==> config.mk <==
export PLATFORM = asap7
export DESIGN_NAME = serial_tx
export DESIGN_NICKNAME = d
export VERILOG_FILES = /design/src/rtl/serial_tx.sv
export SDC_FILE = /design/constraint.sdc
export NUM_CORES = 1
export LEC_CHECK = 0
export BUFFER_PORTS_ARGS = -buffer_cell BUFx2_ASAP7_75t_R
export CORE_MARGIN = 0.5
export CORE_UTILIZATION = 30
export CORNER = TC
export CTS_BUF_LIST = BUFx2_ASAP7_75t_R
export CTS_CLUSTER_DIAMETER = 15
export DETAILED_ROUTE_END_ITERATION = 16
export MAX_ROUTING_LAYER = M5
export PLACE_DENSITY = 0.51
export SYNTH_ARGS = -nofsm -noshare
export SYNTH_HDL_FRONTEND = slang
export SYNTH_SLANG_ARGS = --single-unit
==> constraint.sdc <==
# times in ps, capacitances in fF
create_clock -name clk -period 330 [get_ports clk]
set_clock_uncertainty 5 [all_clocks]
set_input_delay 66 -clock clk [delete_from_list [all_inputs] [get_ports clk]]
set_output_delay 66 -clock clk [all_outputs]
set_load 0.5 [all_outputs]
==> src/rtl/serial_tx.sv <==
// Framed serial transmitter: start bit, DATA_W data bits LSB first, optional
// even-parity bit, stop bit, each held CLKS_PER_BIT cycles. All outputs registered.
module serial_tx #(
    parameter int unsigned DATA_W       = 8,
    parameter int unsigned CLKS_PER_BIT = 4,
    parameter int unsigned PARITY_EN    = 1
) (
    input  logic              clk,
    input  logic              rst,
    input  logic [DATA_W-1:0] tx_data,
    input  logic              tx_valid,
    output logic              tx_ready,
    output logic              txd,
    output logic              busy,
    output logic              done
);

    localparam int unsigned CNT_W = (CLKS_PER_BIT > 1) ? $clog2(CLKS_PER_BIT) : 1;
    localparam int unsigned BIT_W = (DATA_W > 1) ? $clog2(DATA_W) : 1;
    localparam logic [CNT_W-1:0] CNT_LAST = CNT_W'(CLKS_PER_BIT - 1);
    localparam logic [BIT_W-1:0] BIT_LAST = BIT_W'(DATA_W - 1);

    localparam logic [2:0] S_IDLE   = 3'd0;
    localparam logic [2:0] S_START  = 3'd1;
    localparam logic [2:0] S_DATA   = 3'd2;
    localparam logic [2:0] S_PARITY = 3'd3;
    localparam logic [2:0] S_STOP   = 3'd4;

    logic [2:0]        state_q, state_d;
    logic [CNT_W-1:0]  cnt_q, cnt_d;
    logic [BIT_W-1:0]  bit_q, bit_d;
    logic [DATA_W-1:0] shift_q, shift_d;
    logic              parity_q, parity_d;
    logic              txd_d, busy_d, ready_d, done_d;
    logic              bit_end;

    assign bit_end = (cnt_q == CNT_LAST);

    // State register
    always_ff @(posedge clk or negedge rst) begin
        if (!rst) state_q <= S_IDLE;
        else      state_q <= state_d;
    end

    // Next-state, datapath and next-output logic; outputs derive from the next state
    always_comb begin
        state_d  = state_q;
        cnt_d    = cnt_q;
        bit_d    = bit_q;
        shift_d  = shift_q;
        parity_d = parity_q;
        done_d   = 1'b0;
        txd_d    = 1'b1;

        case (state_q)
            S_IDLE: begin
                if (tx_valid) begin
                    shift_d  = tx_data;
                    parity_d = ^tx_data;
                    cnt_d    = '0;
                    bit_d    = '0;
                    state_d  = S_START;
                end
            end
            S_START: begin
                if (bit_end) begin
                    cnt_d   = '0;
                    state_d = S_DATA;
                end else begin
                    cnt_d = cnt_q + CNT_W'(1);
                end
            end
            S_DATA: begin
                if (bit_end) begin
                    cnt_d   = '0;
                    shift_d = shift_q >> 1;
                    if (bit_q == BIT_LAST) begin
                        bit_d   = '0;
                        state_d = (PARITY_EN != 0) ? S_PARITY : S_STOP;
                    end else begin
                        bit_d = bit_q + BIT_W'(1);
                    end
                end else begin
                    cnt_d = cnt_q + CNT_W'(1);
                end
            end
            S_PARITY: begin
                if (bit_end) begin
                    cnt_d   = '0;
                    state_d = S_STOP;
                end else begin
                    cnt_d = cnt_q + CNT_W'(1);
                end
            end
            S_STOP: begin
                if (bit_end) begin
                    cnt_d   = '0;
                    done_d  = 1'b1;
                    state_d = S_IDLE;
                end else begin
                    cnt_d = cnt_q + CNT_W'(1);
                end
            end
            default: begin
                cnt_d   = '0;
                bit_d   = '0;
                state_d = S_IDLE;
            end
        endcase

        case (state_d)
            S_START:  txd_d = 1'b0;
            S_DATA:   txd_d = shift_d[0];
            S_PARITY: txd_d = parity_d;
            default:  txd_d = 1'b1;
        endcase

        ready_d = (state_d == S_IDLE);
        busy_d  = !ready_d;
    end

    // Datapath and output registers
    always_ff @(posedge clk or negedge rst) begin
        if (!rst) begin
            cnt_q    <= '0;
            bit_q    <= '0;
            shift_q  <= '0;
            parity_q <= 1'b0;
            txd      <= 1'b1;
            tx_ready <= 1'b1;
            busy     <= 1'b0;
            done     <= 1'b0;
        end else begin
            cnt_q    <= cnt_d;
            bit_q    <= bit_d;
            shift_q  <= shift_d;
            parity_q <= parity_d;
            txd      <= txd_d;
            tx_ready <= ready_d;
            busy     <= busy_d;
            done     <= done_d;
        end
    end

endmodule

==> asap7_excerpts/config.mk <==
# Excerpt of asap7/config.mk
# The design's config.mk overrides what is set with ?=.
export DONT_USE_CELLS          = *x1p*_ASAP7* *xp*_ASAP7*
export DONT_USE_CELLS          += SDF* ICG*
export IO_PLACER_H             ?= M4
export IO_PLACER_V             ?= M5
export PLACE_DENSITY ?= 0.60
export MIN_ROUTING_LAYER       ?= M2
export MIN_CLK_ROUTING_LAYER   ?= M4
export MAX_ROUTING_LAYER       ?= M7
==> asap7_excerpts/tech.lef <==
# Excerpt of asap7/lef/asap7_tech_1x_201209.lef
LAYER M2
  TYPE ROUTING ;
  DIRECTION HORIZONTAL ;
  WIDTH 0.018 ;
  PITCH 0.045 0.036 ;
END M2
LAYER M3
  TYPE ROUTING ;
  DIRECTION VERTICAL ;
  PITCH 0.036 ;
  WIDTH 0.018 ;
END M3
LAYER M4
  TYPE ROUTING ;
  DIRECTION HORIZONTAL ;
  PITCH 0.048 ;
  WIDTH 0.024 ;
END M4
LAYER M5
  TYPE ROUTING ;
  DIRECTION VERTICAL ;
  PITCH 0.048 ;
  WIDTH 0.024 ;
END M5
LAYER M6
  TYPE ROUTING ;
  DIRECTION HORIZONTAL ;
  PITCH 0.064 ;
  WIDTH 0.032 ;
END M6
LAYER M7
  TYPE ROUTING ;
  DIRECTION VERTICAL ;
  PITCH 0.064 ;
  WIDTH 0.032 ;
  TYPE ROUTING ;
  DIRECTION VERTICAL ;
END M7
# Excerpt of asap7/lef/asap7sc7p5t_28_R_1x_220121a.lef
SITE asap7sc7p5t
  CLASS CORE ;
  SIZE 0.054 BY 0.270 ;
END asap7sc7p5t
==> asap7_excerpts/setRC.tcl <==
# Excerpt of asap7/setRC.tcl
# kohm/um and fF/um, for estimates until the routed wires are extracted.
set_layer_rc -layer M2 -resistance 4.62311E-02 -capacitance 1.84542E-01
set_layer_rc -layer M3 -resistance 3.63251E-02 -capacitance 1.53955E-01
set_layer_rc -layer M4 -resistance 2.03083E-02 -capacitance 1.89434E-01
set_layer_rc -layer M5 -resistance 1.93005E-02 -capacitance 1.71593E-01
set_layer_rc -layer M6 -resistance 1.18619E-02 -capacitance 1.76146E-01
set_layer_rc -layer M7 -resistance 1.25311E-02 -capacitance 1.47030E-01
set_wire_rc -signal -resistance 3.23151E-02 -capacitance 1.73323E-01
set_wire_rc -clock -resistance 5.13971E-02 -capacitance 1.44549E-01
==> asap7_excerpts/cells.lib <==
/* Parts of the Liberty data used for synthesis and timing (excerpt, values as in the source). It
   holds, for a selection of cell families, the type with the most instances after synthesis of run
   1. It also covers part of the worst setup path after synthesis of run 1. Delay tables are given
   for some arcs of that path, cut to the rows and columns near its slews and loads. Of an arc's
   conditions, only those that set its delay on the path are kept. All files have the units and
   conditions of the first. Other cells, attributes and tables are omitted. */
/* asap7/lib/NLDM/asap7sc7p5t_AO_RVT_TT_nldm_211120.lib.gz */
library (asap7sc7p5t_AO_RVT_TT_nldm_211120) {
  delay_model : table_lookup;
  capacitive_load_unit (1,ff);
  leakage_power_unit : "1pW";
  time_unit : "1ps";
  voltage_unit : "1V";
  nom_temperature : 25;
  nom_voltage : 0.7;
  operating_conditions (PVT_0P7V_25C) {
    process : 1;
    temperature : 25;
    voltage : 0.7;
  }
  lu_table_template (delay_template_7x7_x1) {
    variable_1 : input_net_transition;
    variable_2 : total_output_net_capacitance;
  }
  cell (AO221x1_ASAP7_75t_R) {
    area : 0.1458;
    leakage_power () {
      value : 116.07;
    }
    pin (Y) {
      direction : output;
      function : "(A1 * A2) + (B1 * B2) + (C)";
      timing () {
        related_pin : "A1";
        timing_sense : positive_unate;
        timing_type : combinational;
        when : "(A2 * B1 * !B2 * !C)";
        cell_fall (delay_template_7x7_x1) {
          index_1 ("5, 10, 20");
          index_2 ("0.72, 1.44, 2.88");
          values ( \
            "28.8055, 32.371, 38.2994", \
            "30.0075, 33.5783, 39.5075", \
            "32.0671, 35.6536, 41.5756" \
          );
        }
      }
    }
    pin (A1) {
      direction : input;
      capacitance : 0.47191;
    }
    pin (A2) {
      direction : input;
      capacitance : 0.437606;
    }
    pin (B1) {
      direction : input;
      capacitance : 0.517836;
    }
    pin (B2) {
      direction : input;
      capacitance : 0.484954;
    }
    pin (C) {
      direction : input;
      capacitance : 0.481658;
    }
  }
}
/* asap7/lib/NLDM/asap7sc7p5t_INVBUF_RVT_TT_nldm_220122.lib.gz */
library (asap7sc7p5t_INVBUF_RVT_TT_nldm_211120) {
  lu_table_template (delay_template_7x7_x1) {
    variable_1 : input_net_transition;
    variable_2 : total_output_net_capacitance;
  }
  cell (BUFx3_ASAP7_75t_R) {
    area : 0.08748;
    pin (Y) {
      direction : output;
      function : "A";
      timing () {
        related_pin : "A";
        timing_sense : positive_unate;
        timing_type : combinational;
        cell_fall (delay_template_7x7_x1) {
          index_1 ("10, 20, 40");
          index_2 ("1.44, 2.88");
          values ( \
            "18.3329, 20.5664", \
            "22.0225, 24.2364", \
            "28.2286, 30.5576" \
          );
        }
      }
    }
    pin (A) {
      direction : input;
      capacitance : 0.62959;
    }
  }
  cell (INVx1_ASAP7_75t_R) {
    area : 0.04374;
    leakage_power () {
      value : 51.1588;
    }
    pin (Y) {
      direction : output;
      function : "!A";
    }
    pin (A) {
      direction : input;
      capacitance : 0.619928;
    }
  }
  cell (INVx2_ASAP7_75t_R) {
    area : 0.05832;
    pin (Y) {
      direction : output;
      function : "!A";
      timing () {
        related_pin : "A";
        timing_sense : negative_unate;
        timing_type : combinational;
        cell_rise (delay_template_7x7_x1) {
          index_1 ("10, 20");
          index_2 ("1.44, 2.88, 5.76");
          values ( \
            "8.27935, 11.1874, 16.9408", \
            "11.0707, 14.8192, 20.7805" \
          );
        }
      }
    }
    pin (A) {
      direction : input;
      capacitance : 1.19281;
    }
  }
}
/* asap7/lib/NLDM/asap7sc7p5t_SEQ_RVT_TT_nldm_220123.lib */
library (asap7sc7p5t_SEQ_RVT_TT_nldm_220123) {
  cell (DFFASRHQNx1_ASAP7_75t_R) {
    area : 0.37908;
    leakage_power () {
      value : 288.555;
    }
    pin (QN) {
      direction : output;
      function : "IQN";
    }
    pin (CLK) {
      direction : input;
      capacitance : 0.462899;
    }
    pin (D) {
      direction : input;
      capacitance : 0.561679;
    }
    pin (RESETN) {
      direction : input;
      capacitance : 0.73979;
    }
    pin (SETN) {
      direction : input;
      capacitance : 1.07945;
    }
    ff (IQN,IQNN) {
      clear : "!SETN";
      clocked_on : "CLK";
      next_state : "!D";
      preset : "!RESETN";
    }
  }
}
/* asap7/lib/NLDM/asap7sc7p5t_SIMPLE_RVT_TT_nldm_211120.lib.gz */
library (asap7sc7p5t_SIMPLE_RVT_TT_nldm_211120) {
  lu_table_template (delay_template_7x7_x1) {
    variable_1 : input_net_transition;
    variable_2 : total_output_net_capacitance;
  }
  cell (AND3x1_ASAP7_75t_R) {
    area : 0.08748;
    pin (Y) {
      direction : output;
      function : "(A * B * C)";
      timing () {
        related_pin : "C";
        timing_sense : positive_unate;
        timing_type : combinational;
        cell_fall (delay_template_7x7_x1) {
          index_1 ("20, 40");
          index_2 ("0.72, 1.44");
          values ( \
            "20.4921, 23.1757", \
            "25.9776, 28.7748" \
          );
        }
      }
    }
    pin (A) {
      direction : input;
      capacitance : 0.589755;
    }
    pin (B) {
      direction : input;
      capacitance : 0.553015;
    }
    pin (C) {
      direction : input;
      capacitance : 0.55229;
    }
  }
  cell (NOR2x1_ASAP7_75t_R) {
    area : 0.08748;
    leakage_power () {
      value : 82.0628;
    }
    pin (Y) {
      direction : output;
      function : "(!A * !B)";
    }
    pin (A) {
      direction : input;
      capacitance : 1.00136;
    }
    pin (B) {
      direction : input;
      capacitance : 1.01718;
    }
  }
  cell (NOR2x2_ASAP7_75t_R) {
    area : 0.1458;
    pin (Y) {
      direction : output;
      function : "(!A * !B)";
      timing () {
        related_pin : "B";
        timing_sense : negative_unate;
        timing_type : combinational;
        cell_fall (delay_template_7x7_x1) {
          index_1 ("40, 80");
          index_2 ("2.88, 5.76");
          values ( \
            "19.7415, 26.3428", \
            "26.1443, 35.2838" \
          );
        }
      }
    }
    pin (A) {
      direction : input;
      capacitance : 1.93079;
    }
    pin (B) {
      direction : input;
      capacitance : 2.05083;
    }
  }
  cell (OR3x2_ASAP7_75t_R) {
    area : 0.10206;
    pin (Y) {
      direction : output;
      function : "(A) + (B) + (C)";
      timing () {
        related_pin : "B";
        timing_sense : positive_unate;
        timing_type : combinational;
        cell_fall (delay_template_7x7_x1) {
          index_1 ("10, 20, 40");
          index_2 ("1.44, 2.88, 5.76");
          values ( \
            "35.4206, 39.5707, 46.188", \
            "37.7936, 41.9452, 48.5763", \
            "42.6835, 46.7935, 53.415" \
          );
        }
      }
    }
    pin (A) {
      direction : input;
      capacitance : 0.59146;
    }
    pin (B) {
      direction : input;
      capacitance : 0.551112;
    }
    pin (C) {
      direction : input;
      capacitance : 0.58047;
    }
  }
  cell (XNOR2x2_ASAP7_75t_R) {
    area : 0.16038;
    leakage_power () {
      value : 236.537;
    }
    pin (Y) {
      direction : output;
      function : "(A * B) + (!A * !B)";
    }
    pin (A) {
      direction : input;
      capacitance : 0.972655;
    }
    pin (B) {
      direction : input;
      capacitance : 0.940348;
    }
  }
}
# Use of the excerpt's cells after synthesis of run 1
[synth_cell_usage]
columns = ["cell", "n", "area_um2"]
rows = [
  ["DFFASRHQNx1", 21, 7.961],
  ["INVx1", 19, 0.831],
  ["NOR2x1", 10, 0.875],
  ["XNOR2x2", 7, 1.123],
  ["AO221x1", 7, 1.021],
  ["AND3x1", 7, 0.612],
  ["OR3x2", 2, 0.204],
  ["BUFx3", 2, 0.175],
  ["INVx2", 2, 0.117],
  ["NOR2x2", 1, 0.146],
  ["types not in the excerpt (16)", 41, 4.287],
  ["total", 119, 17.350],
]

# Worst setup path after synthesis of run 1, arc by arc
# No wires, ideal clock.
[synth_launch]
kind = "register -> register"
launch_clk_at_ps = 0.0
[synth_arcs]
columns = ["cell", "arc", "edges", "in_slew_ps", "fanout", "load_fF", "cell_delay_ps"]
rows = [
  ["DFFASRHQNx1", "CLK->QN", "rise->rise", 0.0, 7, 5.75, 77.3],
  ["NOR2x2", "B->Y", "rise->fall", 63.1, 6, 3.34, 24.7],
  ["AND3x1", "C->Y", "fall->fall", 26.3, 1, 0.47, 21.3],
  ["AO221x1", "A1->Y", "fall->fall", 7.2, 1, 0.63, 28.9],
  ["BUFx3", "A->Y", "fall->fall", 11.6, 4, 2.77, 21.0],
  ["OR3x2", "B->Y", "fall->fall", 11.1, 2, 1.75, 36.6],
  ["INVx2", "A->Y", "fall->rise", 15.5, 1, 0.56, 7.8],
]
[synth_path_end]
arrival_ps = 217.5
t_required_ps = 306.4
setup_slack_ps = 88.9

==> results of run 1 <==
-- cell usage in the layout (no fill, tap or decap) --
cell type and n:
AND2x2 3, AND2x4 1, AND3x1 7, AND4x1 3, AO21x1 7, AO221x1 7
AOI21x1 1, BUFx2 18, BUFx3 1, DFFASRHQNx1 21, INVx1 19, INVx2 2
NAND2x1 4, NOR2x1 10, NOR2x2 1, OA21x2 3, OA33x2 1, OAI21x1 2
OR2x2 4, OR3x1 3, OR3x2 2, OR5x1 2, TIEHIx1 21, XNOR2x1 1
XNOR2x2 7, XOR2x2 1
-- synthesized netlist by cell type (all sizes together) --
| master | number | area [um^2] |
|---|---|---|
| AND2 | 4 | 0.408 |
| AND3 | 7 | 0.612 |
| AND4 | 3 | 0.306 |
| AO21 | 7 | 0.612 |
| AO221 | 7 | 1.02 |
| AOI21 | 1 | 0.117 |
| BUF | 6 | 0.758 |
| DFFASRHQN | 21 | 7.96 |
| INV | 21 | 0.948 |
| NAND2 | 4 | 0.350 |
| NOR2 | 11 | 1.02 |
| OA21 | 3 | 0.306 |
| OA33 | 1 | 0.146 |
| OAI21 | 2 | 0.233 |
| OR2 | 4 | 0.350 |
| OR3 | 5 | 0.467 |
| OR5 | 2 | 0.233 |
| TIEHI | 1 | 0.0437 |
| XNOR2 | 8 | 1.30 |
| XOR2 | 1 | 0.160 |
-- worst max-delay path, delay by kind of cell, from the launching register on --
kind,cells,cell delay [ps]
AO/OA/AOI/OAI,1,41
flip-flops,1,91
AND/OR/NAND/NOR,3,123
-- final timing paths --
| path | from | end | slack, ps |
|---|---|---|---|
| max | state_q[2]$_DFF_PN0_ | bit_q[1]$_DFFE_PN0P_ | 53 |
| min | rst | busy$_DFF_PN0_ | 21 |
| max reg2reg | state_q[2]$_DFF_PN0_ | bit_q[1]$_DFFE_PN0P_ | 53 |
| min reg2reg | parity_q$_DFF_PN0_ | parity_q$_DFF_PN0_ | 63 |
| max in group asynchronous | rst | txd$_DFF_PN1_ | 248 |
| min in group clk | tx_data[0] | shift_q[0]$_DFF_PN0_ | 28 |
-- layout make-up --
type / count / area [um^2] / area share (%)
multi-input combinational: 70 / 7.64 / 37.3
tie: 21 / 0.919 / 4.48
tap: 56 / 1.63 / 7.97
inverter: 21 / 0.948 / 4.62
sequential: 21 / 7.96 / 38.8
clock buffer: 4 / 0.292 / 1.42
timing repair buffer: 15 / 1.11 / 5.41
-- report_power, final --
group,internal (mW),switching (mW)
Sequential,0.115,0.0313
Combinational,0.0911,0.0820
Clock,0.0124,0.0225
-- registers in the layout, summed over array words and instances (netlist names) --
signal / flops
tx_ready: 1
shift_q: 8
busy: 1
done: 1
state_q: 3
bit_q: 3
txd: 1
parity_q: 1
cnt_q: 2
-- layer usage --
metal | share of wire (%) | GRT usage, % | wire (um) | vias up
M1 | - | - | - | 433
M2 | 41 | 11.3 | 113 | 618
M3 | 52 | 10.3 | 143 | 58
M4 | 5.4 | 1.76 | 15 | 8
M5 | 1.4 | 1.09 | 4 | 0
M6 | 0 | - | 0 | 0
M7 | 0 | - | 0 | -
-- cell families after synthesis --
| logic type | count (synthesis) |
|---|---|
| simple gates | 40 |
| buf+inv | 27 |
| compound gates | 21 |
| flops | 21 |
| xor+xnor | 9 |
| other cells | 1 |
-- per-stage QoR --
step | area [um^2] | std cells
6_report | 20.5 | 208
5_1_grt | 20.5 | 208
4_1_cts | 20.5 | 208
3_5_place_dp | 20.2 | 204
3_3_place_gp | 20.2 | 204
2_1_floorplan | 18.2 | 139
==> results_dict.tcl, run 1 <==
set metrics [dict create \
    status "finished clean" \
    area_growth_pct 18.2 \
    grt_pass1_vias 1069 \
    htree_levels 1 \
    fin_hold_ws_ps 21.0 \
    utilization_pct 35.9 \
    irDropWorstVdd_uv 3560 \
    core.rowCount 28 \
    slowest_stage "DFFASRHQNx1" \
    wirelength_um 277 \
    crit_type "reg -> reg" \
    cp_data_arrival_time_ps 303 \
    worstPathRequired_ps 357 \
    gp_congestion 0.533 \
    drv_slew 0 \
    max_freq_ghz 3.62 \
    cp_max_fo 11 \
    tightest_slew_ps 97.1 \
    cts_hold_buf 0 \
    rr_worst_depth 4 \
    cts_tree "built" \
    maxSlewHeadroom_pct 69.7 \
    power_leakage_nw 11.9 \
    synth_compound_area_share_pct 14.0 \
    hpwl_um 213 \
    numCtsBuffers 3 \
    synth_fa_ha_area_share_pct 0 \
    grt_pass1_wl_um 481 \
    rsz0062_at_grt "no" \
    cp-start-kind "register" \
    via_per_inst 5.37 \
    die-area_um2 74.0 \
    nFillCells 285 \
    synth_seq_cells 21 \
    track_usage_pct 6.53 \
    post-route-min-period_ps 277 \
    hp-class "in -> async" \
    grt_max_degree 22 \
    cp_common_cell "AND4x1" \
    wl_per_cell_um 1.33 \
    postCtsSetupBuffers 0 \
    drv_cap 0 \
    layout-drive-gt1-share_pct 28.9 \
    cts.sinks 21 \
    overflow 0 \
    synth_comb_area_leader "simple AND/OR/NAND/NOR gates" \
    core_area_um2 57.2 \
    port_buffers 14 \
    yosysWarnings 1 \
    endpoint_kind "register" \
    synthXorXnorAreaFrac_pct 8.40 \
    fin_tns_setup_ps 0 \
    drtIter0Drc 33 \
    period_share_pct 83.8 \
    drc 0 \
    cts_root_buf "BUFx2" \
    post_synth_and_or_nand_nor_area_fraction_pct 21.6 \
    hold_violations 0 \
    clkLatencyLatePin_ps 47 \
    netlist_instances 119 \
    start_util_pct 30.4 \
    ioPinCount 15 \
    setup_viol 0 \
    drt_pass1_iterations 4 \
    yosysUniqueCellTypes 26 \
    path_cells "AND4x1 > AO21x1 > AND4x1 > OR3x2" \
    avgSynthCellArea_um2 0.146 \
    crit_path_max_incr_delay_ps 91 \
    via_count 1117 \
    seq_area_frac_synth_pct 45.9 \
    power_mw 0.354 \
    syn_area_um2 17.4 \
    powerDensity_mw_per_mm2 17300 \
    die_h_um 8.60 \
    final_nets 164 \
    pre_cts_slack_ps 61.4 \
    clockBufferDepth 2 \
    clk_pin_slew_ps 36 \
    ctsResizeCount 0 \
    insertedDiodeCount 0 \
    worst_slack_ps 53.5 \
    ant_nets 0 \
    die_w_um 8.60 \
]
(Power assumes the default switching activity.)
==> inputs of run 2 (changes only) <==
- clock period: 330 -> 280 ps (I/O delays scaled with it)
==> results_dict.tcl, run 2 (synthesis results as in run 1) <==
set metrics [dict create \
    setup_viol 0 \
    final_cell_mix "DFFASRHQNx1, TIEHIx1, INVx1" \
    drv_cap 0 \
    crit_path_max_incr_delay_ps 92 \
    crit_cells 5 \
    drt_pass1_iterations 5 \
    fin_hold_ws_ps 10.9 \
    seqCellArea_um2 7.96 \
    cp_data_arrival_time_ps 300 \
    irDropWorstVdd_uv 2970 \
    placed_cells 206 \
    maxSlewHeadroom_pct 69.6 \
    largest_reg_flops 8 \
    powerDensity_mw_per_mm2 20400 \
    port_buffers 14 \
    wl_m3_um 142 \
    layout-drive-gt1-share_pct 30.8 \
    wl_per_cell_um 1.32 \
    rsz0062_at_grt "no" \
    nFillCells 291 \
    grt_max_degree 22 \
    start_util_pct 30.4 \
    via_per_inst 5.42 \
    fin_tns_setup_ps 0 \
    clkLatencyLatePin_ps 47 \
    period_share_pct 93.1 \
    die_h_um 8.60 \
    grt_pass1_vias 1122 \
    final_nets 168 \
    cp-start-kind "register" \
    hp-class "in -> async" \
    critPathTopFamily "simple AND/OR/NAND/NOR gates" \
    core.rowCount 28 \
    tightest_slew_ps 97.1 \
    core_area_um2 57.2 \
    crit_type "reg -> reg" \
    gp_congestion 0.558 \
    reg_top3 "shift_q: 8 flops, bit_q: 3 flops, state_q: 3 flops" \
    regMostFlops "shift_q" \
    cts_root_buf "BUFx2" \
    slowest_stage "DFFASRHQNx1" \
    track_usage_pct 6.46 \
    clockBufferDepth 2 \
    die-area_um2 74.0 \
    power_mw 0.425 \
    rr_worst_depth 5 \
    hpwl_um 214 \
    cp_num_buf_inv 0 \
    drv_slew 0 \
    wl_m4_um 13 \
    reg2reg_slack_ps 19 \
    max_freq_ghz 3.84 \
    numCtsBuffers 3 \
    hold_violations 0 \
    clk_pin_slew_ps 35 \
    worst_slack_ps 19.4 \
    status "finished clean" \
    insertedDiodeCount 0 \
    worstPathRequired_ps 319 \
    wirelength_um 279 \
    die_w_um 8.60 \
    pre_cts_slack_ps 16.4 \
    htree_levels 1 \
    cts_tree "built" \
    post-route-min-period_ps 261 \
    wirelength_m2_um 118 \
    area_growth_pct 20.2 \
    overflow 0 \
    power_leakage_nw 12.5 \
    path_cells "NOR2x2 > AND4x1 > OR2x2 > NOR2x1 > AO221x1" \
    finalNonFillerCells 212 \
    grt_pass1_wl_um 481 \
    endpoint_kind "register" \
    cp_max_fo 7 \
    cts.sinks 21 \
    drc 0 \
    multiInputGateArea_um2 7.64 \
    via_count 1148 \
    ioPinCount 15 \
    ant_nets 0 \
    drtIter0Drc 33 \
]
## run 2: cell count changes in the layout (fill, tap and decap cells not counted), sizes merged
cell	before	now
BUF	19	23
## run 2: timing repair
| action | in CTS | in global routing |
|---|---|---|
| gates resized for setup | 0 | 0 |
| setup buffers | 0 | 2 |
| hold buffers | 0 | 0 |
| setup endpoints to repair | 0 | 1 |
## run 2: worst paths after layout
path,start,end
max,cnt_q[0]$_DFFE_PN0P_,shift_q[1]$_DFFE_PN0P_
min reg2reg,parity_q$_DFF_PN0_,parity_q$_DFF_PN0_
min in group clk,tx_data[0],shift_q[0]$_DFF_PN0_
max reg2reg,cnt_q[0]$_DFFE_PN0P_,shift_q[1]$_DFFE_PN0P_
max in group asynchronous,rst,txd$_DFF_PN1_
min,rst,busy$_DFF_PN0_
## run 2: through the flow
stage          util (%)  area, um^2
4_1_cts            36.2        20.7
5_1_grt            36.5        20.8
6_report           36.5        20.8
2_1_floorplan         -        18.2
3_3_place_gp       35.7        20.4
3_5_place_dp       35.7        20.4
## run 2: power breakdown
part	leakage (nW)	switching, mW	internal, mW
Combinational	8.71	0.101	0.114
Clock	0.273	0.0264	0.0146
Sequential	3.53	0.0338	0.135
## run 2: layer usage
metal	GRT usage, %	up-vias	part of all wire [%]
M5	1.61	0	1.8
M7	-	-	0
M4	1.26	6	4.7
M1	-	441	-
M2	11.3	657	42
M6	-	0	0
M3	10.0	44	51
## run 2: final cells by class
class                      instances  area share [%]
inverter                          21            4.55
sequential                        21            38.2
multi-input combinational         70            36.6
tap                               56            7.83
clock buffer                       4            1.40
timing repair buffer              19            6.99
tie                               21            4.41
==> inputs of run 3 (changes only) <==
- HOLD_SLACK_MARGIN: not set -> 12.0
==> results_dict.tcl, run 3 (synthesis results as in run 1) <==
set metrics [dict create \
    cts_root_buf "BUFx2" \
    placed_area_um2 20.4 \
    setup_viol 0 \
    layout-drive-gt1-share_pct 31.2 \
    crit_path_end "shift_q[1]$_DFFE_PN0P_" \
    wirelength_m2_um 119 \
    reg_top3 "shift_q: 8 flops, bit_q: 3 flops, state_q: 3 flops" \
    rr_worst_depth 5 \
    area_growth_pct 20.6 \
    reg2reg_from "cnt_q[0]$_DFFE_PN0P_" \
    wirelength_um 279 \
    ant_nets 0 \
    status "finished clean" \
    cp_max_fo 7 \
    regMostFlops "shift_q" \
    irDropWorstVdd_uv 2970 \
    hp-class "in -> reg" \
    cp_data_arrival_time_ps 300 \
    final_cell_mix "DFFASRHQNx1, TIEHIx1, INVx1, BUFx2, NOR2x1" \
    cts.sinks 21 \
    track_usage_pct 6.46 \
    max_freq_ghz 3.84 \
    port_buffers 14 \
    drv_cap 0 \
    drc 0 \
    maxSlewHeadroom_pct 70.0 \
    ioPinCount 15 \
    crit_type "reg -> reg" \
    crit_path_start "cnt_q[0]$_DFFE_PN0P_" \
    wl_per_cell_um 1.31 \
    htree_levels 1 \
    clockBufferDepth 2 \
    power_leakage_nw 12.6 \
    start_util_pct 30.4 \
    nFillCells 290 \
    grt_pass1_vias 1128 \
    drt_pass1_iterations 5 \
    overflow 0 \
    fin_tns_setup_ps 0 \
    wl_m3_um 142 \
    via_count 1150 \
    wl_m4_um 12 \
    cts_tree "built" \
    largest_reg_flops 8 \
    worstPathRequired_ps 319 \
    worstReg2RegEnd "shift_q[1]$_DFFE_PN0P_" \
    drtIter0Drc 33 \
    hpwl_um 214 \
    die-area_um2 74.0 \
    pre_cts_slack_ps 16.4 \
    tightest_slew_ps 96.1 \
    period_share_pct 93.1 \
    powerDensity_mw_per_mm2 20300 \
    drv_slew 0 \
    cp-start-kind "register" \
    via_per_inst 5.40 \
    core_area_um2 57.2 \
    grt_max_degree 22 \
    clk_pin_slew_ps 35 \
    final_nets 169 \
    reg2reg_slack_ps 19 \
    die_h_um 8.60 \
    grt_pass1_wl_um 481 \
    numCtsBuffers 3 \
    endpoint_kind "register" \
    core.rowCount 28 \
    rsz0062_at_grt "no" \
    insertedDiodeCount 0 \
    clkLatencyLatePin_ps 47 \
    power_mw 0.425 \
    final_area_um2 20.9 \
    hold_violations 0 \
    post-route-min-period_ps 261 \
    gp_congestion 0.558 \
    die_w_um 8.60 \
    worst_slack_ps 19.4 \
]
-- run 3: changes by cell type in the layout (fill, tap and decap cells not counted), sizes merged --
cell and delta:
BUF +1
-- run 3: per-layer routing --
metal  vias up  GRT usage [%]  share of wire (%)
M7           -              -                  0
M6           0              -                  0
M5           0           1.61                1.8
M4           6           1.21                4.3
M3          44           10.0                 51
M2         657           11.3                 43
M1         443              -                  -
-- run 3: worst min path at each step --
stage,cells past startpoint,to,slack [ps],from
final,3,shift_q[0]$_DFF_PN0_,19,tx_data[0]
after global routing,3,shift_q[0]$_DFF_PN0_,16,tx_data[0]
after CTS,3,shift_q[0]$_DFF_PN0_,18,tx_data[0]
after detailed placement,2,parity_q$_DFF_PN0_,63,parity_q$_DFF_PN0_
after global placement,2,parity_q$_DFF_PN0_,64,parity_q$_DFF_PN0_
after floorplan,0,tx_ready$_DFF_PN1_,24,rst
-- run 3: final cells by class --
type                       count  area, um^2  share of cell area (%)
timing repair buffer          20        1.53                    7.32
multi-input combinational     70        7.64                    36.5
tap                           56        1.63                    7.80
clock buffer                   4       0.292                    1.39
tie                           21       0.919                    4.39
sequential                    21        7.96                    38.0
inverter                      21       0.948                    4.53
-- run 3: what timing repair did --
action	4_1_cts	5_1_grt
setup buffers	0	2
hold buffers	1	0
setup endpoints to repair	0	1
resized for setup	0	0
endpoints found under the hold margin	18	0
-- run 3: power by group --
part / switching (mW) / internal, mW
registers: 0.0338 / 0.135
clock network: 0.0264 / 0.0146
logic: 0.101 / 0.114
total: 0.161 / 0.264
-- run 3: through the flow --
stage               util, %  hold WS (ps)  instances
floorplan                 -          24.3        139
detailed placement     35.7          62.9        206
finish                 36.6          19.0        213
global route           36.6          16.0        213
global placement       35.7          63.6        206
CTS                    36.3          17.5        211
-- run 3: critical path, stage by stage, from the launching register on --
cell and delay [ps]:
DFFASRHQNx1 92, NOR2x2 27, AND4x1 48, OR2x2 40, NOR2x1 14, AO221x1 31
